--- config.mk ---
export PLATFORM = ihp-sg13g2
export DESIGN_NAME = shift_add_multiplier
export DESIGN_NICKNAME = d
export VERILOG_FILES = /design/src/rtl/shift_add_multiplier.sv
export SDC_FILE = /design/constraint.sdc
export NUM_CORES = 1
export LEC_CHECK = 0
export BUFFER_PORTS_ARGS = -buffer_cell sg13g2_buf_2
export CAP_MARGIN = 10
export CORE_MARGIN = 20
export CORE_UTILIZATION = 30
export DETAILED_ROUTE_END_ITERATION = 12
export PLACE_DENSITY = 0.52
export SYNTH_ARGS = -nofsm -noshare
export SYNTH_HDL_FRONTEND = slang
export SYNTH_SLANG_ARGS = --single-unit
--- constraint.sdc ---
create_clock -name clk -period 5 [get_ports clk]
set_clock_uncertainty 0.05 [all_clocks]
set_input_delay 0.5 -clock clk [delete_from_list [all_inputs] [get_ports clk]]
set_output_delay 0.5 -clock clk [all_outputs]
set_load 0.02 [all_outputs]
--- src/rtl/shift_add_multiplier.sv ---
// Multi-cycle unsigned N x N -> 2N shift-add multiplier, one multiplier bit per cycle.
// Includes the N-bit ripple adder that sums the partial-product high half with the multiplicand.

module rippleAdder #(
    parameter int N = 32
) (
    input  logic [N-1:0] A,
    input  logic [N-1:0] B,
    output logic [N-1:0] S,
    output logic         Cout
);
    logic carry;

    always_comb begin
        S     = '0;
        carry = 1'b0;
        for (int unsigned i = 0; i < unsigned'(N); i++) begin
            S[i]  = A[i] ^ B[i] ^ carry;
            carry = (A[i] & B[i]) | (carry & (A[i] ^ B[i]));
        end
        Cout = carry;
    end
endmodule

module shift_add_multiplier #(
    parameter int N = 32
) (
    input  logic           clk,
    input  logic           rst_n,
    input  logic           Start,
    input  logic [N-1:0]   A,
    input  logic [N-1:0]   B,
    output logic           Busy,
    output logic           Done,
    output logic [2*N-1:0] P
);
    localparam int CW = $clog2(N + 1);

    typedef enum logic [1:0] {
        IDLE,
        RUN,
        DONE
    } state_t;

    state_t        state;
    logic [CW-1:0] count;
    logic [N-1:0]  m;
    logic [N-1:0]  hi;
    logic [N-1:0]  lo;
    logic [N-1:0]  sum;
    logic          cout;

    rippleAdder #(.N(N)) adder_u (
        .A    (hi),
        .B    (lo[0] ? m : '0),
        .S    (sum),
        .Cout (cout)
    );

    assign P = {hi, lo};

    always_ff @(posedge clk) begin
        if (!rst_n) begin
            state <= IDLE;
            Busy  <= 1'b0;
            Done  <= 1'b0;
            count <= '0;
            m     <= '0;
            hi    <= '0;
            lo    <= '0;
        end else begin
            case (state)
                IDLE, DONE: begin
                    Done <= 1'b0;
                    if (Start) begin
                        m     <= A;
                        hi    <= '0;
                        lo    <= B;
                        count <= CW'(N);
                        state <= RUN;
                        Busy  <= 1'b1;
                    end else begin
                        state <= IDLE;
                        Busy  <= 1'b0;
                    end
                end
                RUN: begin
                    // Carry-out becomes the new HI MSB; the consumed multiplier bit falls off LO.
                    {hi, lo} <= {cout, sum, lo[N-1:1]};
                    count    <= count - CW'(1);
                    if (count == CW'(1)) begin
                        state <= DONE;
                        Busy  <= 1'b0;
                        Done  <= 1'b1;
                    end
                end
                default: begin
                    state <= IDLE;
                    Busy  <= 1'b0;
                    Done  <= 1'b0;
                end
            endcase
        end
    end
endmodule
==> reports/results.ini, run 1 <==
[run_status]
outcome=complete, but fails checks
violations=max-fanout violations

[synthesis]
synthesis.instances=969
yosys_warnings=1
ys_seq_area_frac=0.3893
synthesis.area_um2=13210
synth_cell_types=37
avgSynthCellArea_um2=13.64
synth.ff_latch_count=105

[cts]
tritoncts=built
cts_buffers=17
cts_hold_buf=0
ctsResizeCount=0
clk_pin_slew_ps=30
clk_path_buf_depth=2
cts_setup_buffers=0
clk_latency_ps=310
cts_root_buf=buf_8
cts.sinks=105
htreeDepth=4

[sta]
grt_setup_unrepaired=false
maxSlewViolCount=0
final.setup.worst_slack_ps=2330
timing.hold.ws_ps=257.2
tightest_slew_ps=375.9
min_period_ps=2670
finalCritPeriodShare=0.5341
hold_violations=0
drv_fanout=1
fin_tns_setup_ps=0
relSlewSlack=0.8501
setup_viol=0
fmax_ghz=0.3745

[critical_path]
critical_path.max_fanout=7
critPathLaunchType=flop
cp_slowest_cell=a221oi_1
slowest_delay_ps=270
end_kind=flop
critical_path_required_ps=5130
path_delay_family=compound AO/OA/AOI/OAI gates
path_cells=buf_1, buf_1, nand2_1, xnor2_1, and4_2, a22oi_1, or3_1, nand3_1, a221oi_1, o21ai_1, o21ai_1, nand2_1, a221oi_1, nand3b_1
arrival_ps=2800
cp_num_buf_inv=2
critical_path_class=reg -> reg

[die]
io_pins=133
core_um2=42720
die_h_um=249.9
tapCellCount=0
dieArea_um2=62440
fp.dieW_um=249.9
initial_core_util=0.3093
num_rows=54

[route]
ant_nets=0
vias_per_cell=5.659
drt-initial-drc-count=316
drc_errors=0
routedWlPerCell_um=24.85
routed_wl_um=29870
vias=6802
drtPass1Iterations=4

[final_layout]
layout-drive-gt1-share=0.1331
fill_cells=2891
nets=1264
antennaDiodeCount=0
final_area_um2=15420
syn_to_final_growth_pct=16.67

[grt]
grt_max_degree=17
grt_first_pass_wirelength_um=46350
grt_use_total=0.06414
antenna_found_initial=0
overflow=0
grt_pass1_vias=7021

[power_and_ir_drop]
peakVddDrop_v=0.002329
power.leakage_nw=1750
powerDensity_nw_per_um2=141.6
power_mw=2.183

[place]
dpl.hpwl_um=23680
portBuffers=132
gp_congestion=0.5463
place_area_um2=14630
dp_slack_ps=2356

[hold_path]
hp-class=reg -> reg

[job]
drv_cap=0

-- sequential cells by signal, indices dropped and copies added (netlist names) --
| register | count |
|---|---|
| hi | 32 |
| m | 32 |
| count | 6 |
| lo | 32 |
| Done | 1 |
| state | 2 |
-- routing by layer --
layer | up-vias | global-route usage | wire length [um]
Metal1 | 3704 | - | -
Metal2 | 3022 | 0.1494 | 14980
Metal3 | 74 | 0.1109 | 14390
Metal4 | 2 | 0 | 498
Metal5 | - | 0 | 4
-- cells in the final DEF (no fill, tap or decap), drive strengths merged, types with 5 or more instances in the layout --
cell    count
nand3b      9
a221oi     13
nand4      14
nand3      32
buf       224
inv        37
nor4        5
o21ai      76
a21o       13
xnor2      46
or2         6
dfrbpq    105
tiehi     105
xor2        8
a22oi      41
nor2b       7
and2       15
a21oi     119
nor2      111
nor3       23
or3         5
nand2     159
nand2b     16
-- cell type report --
class | count | area (um2) | share of cell area
Timing Repair Buffer | 207 | 1742 | 0.1130
Inverter | 30 | 170.6 | 0.01106
Sequential cell | 105 | 5144 | 0.3336
Clock inverter | 7 | 38.10 | 0.002471
Clock buffer | 17 | 749.3 | 0.04861
Tie cell | 105 | 762.0 | 0.04943
Multi-Input combinational cell | 731 | 6811 | 0.4418
-- worst register-to-register path, stage by stage (launching register included) --
cell,delay (ps)
dfrbpq_1,260
buf_1,180
buf_1,170
nand2_1,130
xnor2_1,140
and4_2,130
a22oi_1,200
or3_1,170
nand3_1,120
a221oi_1,270
o21ai_1,120
o21ai_1,170
nand2_1,130
a221oi_1,190
nand3b_1,100
-- kinds of logic (layout without fill, tap and decap cells) --
family          after synthesis  after routing  synth area share
buf+inv                     132            261           0.09475
xor+xnor                     54             54           0.05932
other cells                   1            105         0.0005493
flops                       105            105            0.3893
mux                           3              3          0.004120
compound gates              262            262            0.1945
simple gates                412            412            0.2575
-- power by group --
part / internal [mW] / switching (mW)
registers: 1.19 / 0.0321
logic: 0.0747 / 0.134
clock network: 0.484 / 0.262
-- metrics by stage --
stage	util	instances
floorplan	-	1073
global placement	0.3425	1178
detailed placement	0.3425	1178
CTS	0.3609	1202
global route	0.3609	1202
finish	0.3609	1202
-- cell usage after synthesis --
| cell type | count | area (um2) |
|---|---|---|
| nand4_1 | 14 | 152.4 |
| nand3b_1 | 9 | 114.3 |
| xnor2_1 | 46 | 667.7 |
| tiehi | 1 | 7.258 |
| and3_1 | 4 | 50.80 |
| and4_2 | 2 | 32.66 |
| xor2_1 | 8 | 116.1 |
| nand2b_1 | 16 | 145.2 |
| nor2b_1 | 7 | 63.50 |
| a21o_2 | 1 | 14.52 |
| buf_2 | 9 | 81.65 |
| a21o_1 | 12 | 152.4 |
| and2_1 | 15 | 136.1 |
| inv_2 | 1 | 7.258 |
| nor4_1 | 5 | 54.43 |
| buf_1 | 76 | 551.6 |
| a21oi_1 | 119 | 1080 |
| a221oi_1 | 13 | 188.7 |
| nand2_1 | 157 | 1139 |
| or2_1 | 4 | 36.29 |
| nor2_1 | 109 | 791.1 |
| or3_1 | 5 | 63.50 |
| dfrbpq_1 | 105 | 5144 |
| nand2_2 | 2 | 21.77 |
| or2_2 | 2 | 21.77 |
| inv_1 | 28 | 152.4 |
| mux2_1 | 3 | 54.43 |
| a22oi_1 | 41 | 444.8 |
| buf_4 | 2 | 29.03 |
| nor3_1 | 23 | 208.7 |
| o21ai_1 | 76 | 689.5 |
| or4_1 | 4 | 58.06 |
| nor2_2 | 2 | 21.77 |
| buf_8 | 12 | 283.0 |
| nand3_1 | 32 | 290.3 |
| inv_4 | 1 | 10.89 |
| buf_16 | 3 | 136.1 |
-- final timing paths --
kind,start,to,slack (ps),cells after the start
worst max-delay path,lo[0],hi[30],2330,14
worst min-delay path,Done,Done,260,2
worst max register to register,lo[0],hi[30],2330,14
worst min register to register,Done,Done,260,2
Power figures use the tool's default switching activity.
==> run 2, diff against run 1 <==
--- a/config.mk
+++ b/config.mk
@@ -5,12 +5,13 @@
 export SDC_FILE = /design/constraint.sdc
 export NUM_CORES = 1
 export LEC_CHECK = 0
+export ABC_AREA = 1
 export BUFFER_PORTS_ARGS = -buffer_cell sg13g2_buf_2
 export CAP_MARGIN = 10
 export CORE_MARGIN = 20
 export CORE_UTILIZATION = 30
 export DETAILED_ROUTE_END_ITERATION = 12
-export PLACE_DENSITY = 0.52
+export PLACE_DENSITY = 0.53
 export SYNTH_ARGS = -nofsm -noshare
 export SYNTH_HDL_FRONTEND = slang
 export SYNTH_SLANG_ARGS = --single-unit
==> constraint.sdc (replaced) <==
create_clock -name clk -period 2.65 [get_ports clk]
set_clock_uncertainty 0.05 [all_clocks]
set_input_delay 0.265 -clock clk [delete_from_list [all_inputs] [get_ports clk]]
set_output_delay 0.265 -clock clk [all_outputs]
set_load 0.02 [all_outputs]
==> run 2 against run 1 <==
The flow finishes with violations (max-fanout violations, negative setup slack). Maximum frequency decreased by 23%. Via count decreased by 12%. First-iteration DRC count decreased by 38%. Combinational power increased by 130%. Non-clock buffer count increased by 187. Final cell count decreased by 1.4%. Sequential power increased by 92%. Total power increased by 96%.
==> reports/results.ini, run 2 <==
[run_status]
outcome=complete, but fails checks
violations=max-fanout violations, negative setup slack

[synthesis]
synth.ff_latch_count=105
yosys.area.top_type=dfrbpq_1
synth_top_cells_by_count=a21oi_1, dfrbpq_1, o21ai_1
synthesis.area_um2=10410
synth_area_leaders=dfrbpq_1, a21oi_1, o21ai_1
avgSynthCellArea_um2=14.88
yosys_warnings=1
synth_ff_type=dfrbpq_1
post-synth-top-count-cell=a21oi_1
synthesis.instances=700
synth_cell_types=20
ys_seq_area_frac=0.4939
synth.top_cell.area_share=0.4939

[job]
drv_cap=0

[place]
gp_congestion=0.5569
place_inst=1046
dp_slack_ps=-671.4
place_area_um2=13110
portBuffers=132
dpl.hpwl_um=18480

[grt]
grt_first_pass_wirelength_um=41910
grt_max_degree=17
grt_pass1_vias=6509
grt_use_total=0.07097
grt_use_metal2=0.1706
globalRoutemetal4Util=0.005311
metal3_usage=0.1146
grt_most_used_layer=Metal2
antenna_found_initial=0
overflow=0

[critical_path]
end_kind=flop
critical_path_class=reg -> reg
arrival_ps=3570
critPathMostFrequentCell=nand2_2
cp_slowest_cell=dfrbpq_2
critical_path_required_ps=2780
slowest_delay_ps=220
critical_path.max_fanout=7
critPathLaunchType=flop

[route]
drt-initial-drc-count=197
routed_wl_um=25490
vias_per_cell=5.024
routedWlPerCell_um=21.51
ant_nets=0
vias=5953
drc_errors=0
drtPass1Iterations=4

[final_layout]
stdcell_count=1185
final_cell_mix=buf_1, buf_2, a21oi_1
utilization=0.4394
nets=1239
layout-drive-gt1-share=0.2135
fill_cells=2180
syn_to_final_growth_pct=42.19
antennaDiodeCount=0
final_area_um2=14810
final_common_cell=buf_1
reg.largest.list=hi: 32 flops, lo: 32 flops, m: 32 flops

[power_and_ir_drop]
peakVddDrop_v=0.008350
power.leakage_nw=1241
powerDensity_nw_per_um2=289.0

[sta]
min_period_ps=3446
fmax_ghz=0.2902
maxSlewViolCount=0
finalCritPeriodShare=1.300
timing.hold.ws_ps=102.5
drv_fanout=1
setup_viol=13
tightest_slew_ps=306.8
final.setup.worst_slack_ps=-795.7
relSlewSlack=0.8776
grt_setup_unrepaired=true
hold_violations=0

[die]
io_pins=133
initial_core_util=0.3090
dieArea_um2=51220
fp.dieW_um=226.3
core_um2=33700
tapCellCount=0
num_rows=48
die_h_um=226.3

[cts]
cts_buffers=17
tritoncts=built
clk_latency_ps=300
cts.sinks=105
clk_path_buf_depth=2
clk_pin_slew_ps=30
cts_root_buf=buf_8
htreeDepth=4

[hold_path]
hp-class=in -> reg

## run 2: report_power, final
group | switching [mW] | internal, mW | total (mW)
registers | 0.0615 | 2.30 | 2.36
clock network | 0.497 | 0.946 | 1.44
logic | 0.309 | 0.169 | 0.478
total | 0.867 | 3.41 | 4.28
## run 2: final cells by class
type,count,area [um2],share of cell area
multi-input cells,506,4674,0.3156
tie cells,105,762.0,0.05146
inverters,43,234.1,0.01581
flip-flops and latches,105,5146,0.3475
clock buffers,25,807.4,0.05452
repair buffers,394,3148,0.2126
clock inverters,7,38.10,0.002573
## run 2: worst max-delay path, delay by kind of cell (launching register included)
kind	cells	cell delay, ps
buf+inv	13	990
flops	1	220
compound gates	3	190
simple gates	40	1840
## run 2: cell families (layout without fill, tap and decap cells)
group | after synthesis | after routing | share of synthesized area
XOR/XNOR | 1 | 1 | 0.001394
flip-flops | 105 | 105 | 0.4939
buffers and inverters | 88 | 469 | 0.05976
AND/OR/NAND/NOR | 275 | 275 | 0.2432
other | 1 | 105 | 0.0006969
AO/OA/AOI/OAI | 230 | 230 | 0.2010
## run 2: final timing paths
kind	start	end	slack (ps)	cells past startpoint
setup / recovery	lo[0]	hi[24]	-800	56
hold / removal	B[27]	lo[27]	100	3
setup reg to reg	lo[0]	hi[24]	-800	56
hold reg to reg	m[31]	m[31]	240	2
## run 2: per-layer routing
metal | routed length, um | vias up
Metal5 | 0 | -
Metal4 | 609 | 0
Metal3 | 11620 | 73
Metal2 | 13260 | 2569
Metal1 | - | 3311
## run 2: timing repair
item                       CTS  global route
hold buffers                 0             0
gates resized for setup      6            16
setup buffers              195            13
setup endpoints to repair   10            20
pin swaps                    5            10
## run 2: per-stage QoR
stage | power, mW | setup TNS, ps
after floorplan | 2.652 | -6425
after global placement | 2.849 | -3501
after detailed placement | 2.849 | -4215
after CTS | 4.329 | -9415
after global routing | 4.467 | -11270
final | 4.280 | -7315
==> run 3, diff against run 2 <==
--- a/config.mk
+++ b/config.mk
@@ -12,6 +12,7 @@
 export CORE_UTILIZATION = 30
 export DETAILED_ROUTE_END_ITERATION = 12
 export PLACE_DENSITY = 0.53
+export REMOVE_ABC_BUFFERS = 1
 export SYNTH_ARGS = -nofsm -noshare
 export SYNTH_HDL_FRONTEND = slang
 export SYNTH_SLANG_ARGS = --single-unit
==> run 3 against run 2 <==
The flow still finishes with violations (max-fanout violations, negative setup slack). Final cell count shrank 3.4%. Maximum frequency grew 0.73%. Via count shrank 2.4%. Final area shrank 1.6%. Sequential power is essentially flat. Total power shrank 0.99%. Combinational power grew 1%.
==> reports/results.ini, run 3 (synthesized netlist as in run 2, its figures left out) <==
[hold_path]
min_delay_path_depth=3
hold_end=lo[22]
min_from=B[22]
hp-class=in -> reg

[die]
dieArea_um2=51220
num_rows=48
core_um2=33700
tapCellCount=0
die_h_um=226.3
io_pins=133
fp.dieW_um=226.3
initial_core_util=0.3090

[sta]
drv_fanout=1
maxSlewViolCount=0
final.setup.worst_slack_ps=-770.9
relSlewSlack=0.8902
fmax_ghz=0.2923
setup_viol=12
grt_setup_unrepaired=true
timing.hold.ws_ps=100.6
hold_violations=0
finalCritPeriodShare=1.291
tightest_slew_ps=275.2
min_period_ps=3421

[critical_path]
critPathLaunchType=flop
reg2reg_to=hi[31]
slowest_delay_ps=210
cp_num_buf_inv=1
rr_worst_depth=65
critPathMostFrequentCell=nand2_2
critical_path_class=reg -> reg
arrival_ps=3550
cp-startpoint=lo[0]
end_kind=flop
cp_slowest_cell=dfrbpq_2
timing.rr.start=lo[0]
path_delay_family=simple AND/OR/NAND/NOR gates
critical_path.max_fanout=4
critical_path_required_ps=2780
worst-r2r-setup-slack_ps=-770

[final_layout]
utilization=0.4324
nets=1207
reg.largest.list=hi: 32 flops, lo: 32 flops, m: 32 flops
final_common_cell=buf_1
antennaDiodeCount=0
ff_latch_area_um2=5147
fill_cells=2159
syn_to_final_growth_pct=39.93
final_cell_mix=buf_1, buf_2, a21oi_1
stdcell_count=1145
layout-drive-gt1-share=0.2271
multi_input_area_um2=4694

[run_status]
outcome=complete, but fails checks
violations=max-fanout violations, negative setup slack

[power_and_ir_drop]
powerDensity_nw_per_um2=290.8
power.leakage_nw=1263
peakVddDrop_v=0.006054

[cts]
cts_root_buf=buf_8
cts.sinks=105
clk_latency_ps=300
htreeDepth=4
clk_pin_slew_ps=30
tritoncts=built
cts_buffers=17
clk_path_buf_depth=2

[grt]
grt_pass1_vias=6353
grt_use_total=0.06683
grt_max_degree=17
grt_first_pass_wirelength_um=39640
overflow=0
antenna_found_initial=0

[route]
vias=5810
drt-initial-drc-count=193
routed_wl_um=24230
drtPass1Iterations=4
drt-metal2-wl_um=12740
drc_errors=0
ant_nets=0
wl_metal3_um=11250
vias_per_cell=5.074
routedWlPerCell_um=21.16
metal4WireLength_um=238

[place]
gp_congestion=0.5487
portBuffers=132
dpl.hpwl_um=18200
place_inst=1049
dp_slack_ps=-733.0

[job]
drv_cap=0

-- run 3: changes by cell type in the layout (fill, tap and decap cells not counted), sizes merged --
cell	previous run	this run
buf	419	379
-- run 3: metal layers --
| layer | up-vias | track usage | part of all wire |
|---|---|---|---|
| Metal5 | - | 0 | 0 |
| Metal4 | 0 | 0.006254 | 0.0098 |
| Metal3 | 54 | 0.1101 | 0.46 |
| Metal2 | 2516 | 0.1565 | 0.53 |
| Metal1 | 3240 | - | - |
-- run 3: final cells by class --
| class | count | area share |
|---|---|---|
| repair buffers | 362 | 0.2023 |
| clock buffers | 17 | 0.05142 |
| flip-flops and latches | 105 | 0.3532 |
| clock inverters | 7 | 0.002615 |
| multi-input cells | 506 | 0.3221 |
| tie cells | 105 | 0.05229 |
| inverters | 43 | 0.01606 |
-- run 3: power breakdown --
group | switching [mW] | internal (mW)
clock | 0.485 | 0.912
combinational | 0.308 | 0.176
sequential | 0.0594 | 2.30
total | 0.852 | 3.38
-- run 3: worst max-delay path by stage --
stage                  end  slack [ps]  cells past startpoint
floorplan           hi[31]       -1730                     64
global placement    hi[31]        -680                     64
detailed placement  hi[31]        -730                     64
CTS                 hi[31]        -650                     64
global route        hi[31]       -1130                     65
finish              hi[31]        -770                     65
-- run 3: timing repair --
| action | 4_1_cts | 5_1_grt |
|---|---|---|
| hold buffers | 0 | 0 |
| gates resized for setup | 4 | 24 |
| endpoints found under the setup margin | 11 | 18 |
| setup buffers | 124 | 14 |
| pin swaps | 3 | 12 |
-- run 3: stage by stage --
step / setup TNS (ps) / total power [mW] / instance area [um2]
6_report: -5887 / 4.237 / 14570
3_5_place_dp: -4886 / 2.847 / 13130
5_1_grt: -9698 / 4.411 / 14570
3_3_place_gp: -4161 / 2.843 / 13130
2_1_floorplan: -33070 / 2.623 / 10780
4_1_cts: -6774 / 4.274 / 14830
-- run 3: worst reg2reg max path, delay by kind of cell, from the launching register on --
kind            cells  stage delay [ps]
simple gates       62             2790
flops               1              210
compound gates      2              200
buf+inv             1              110
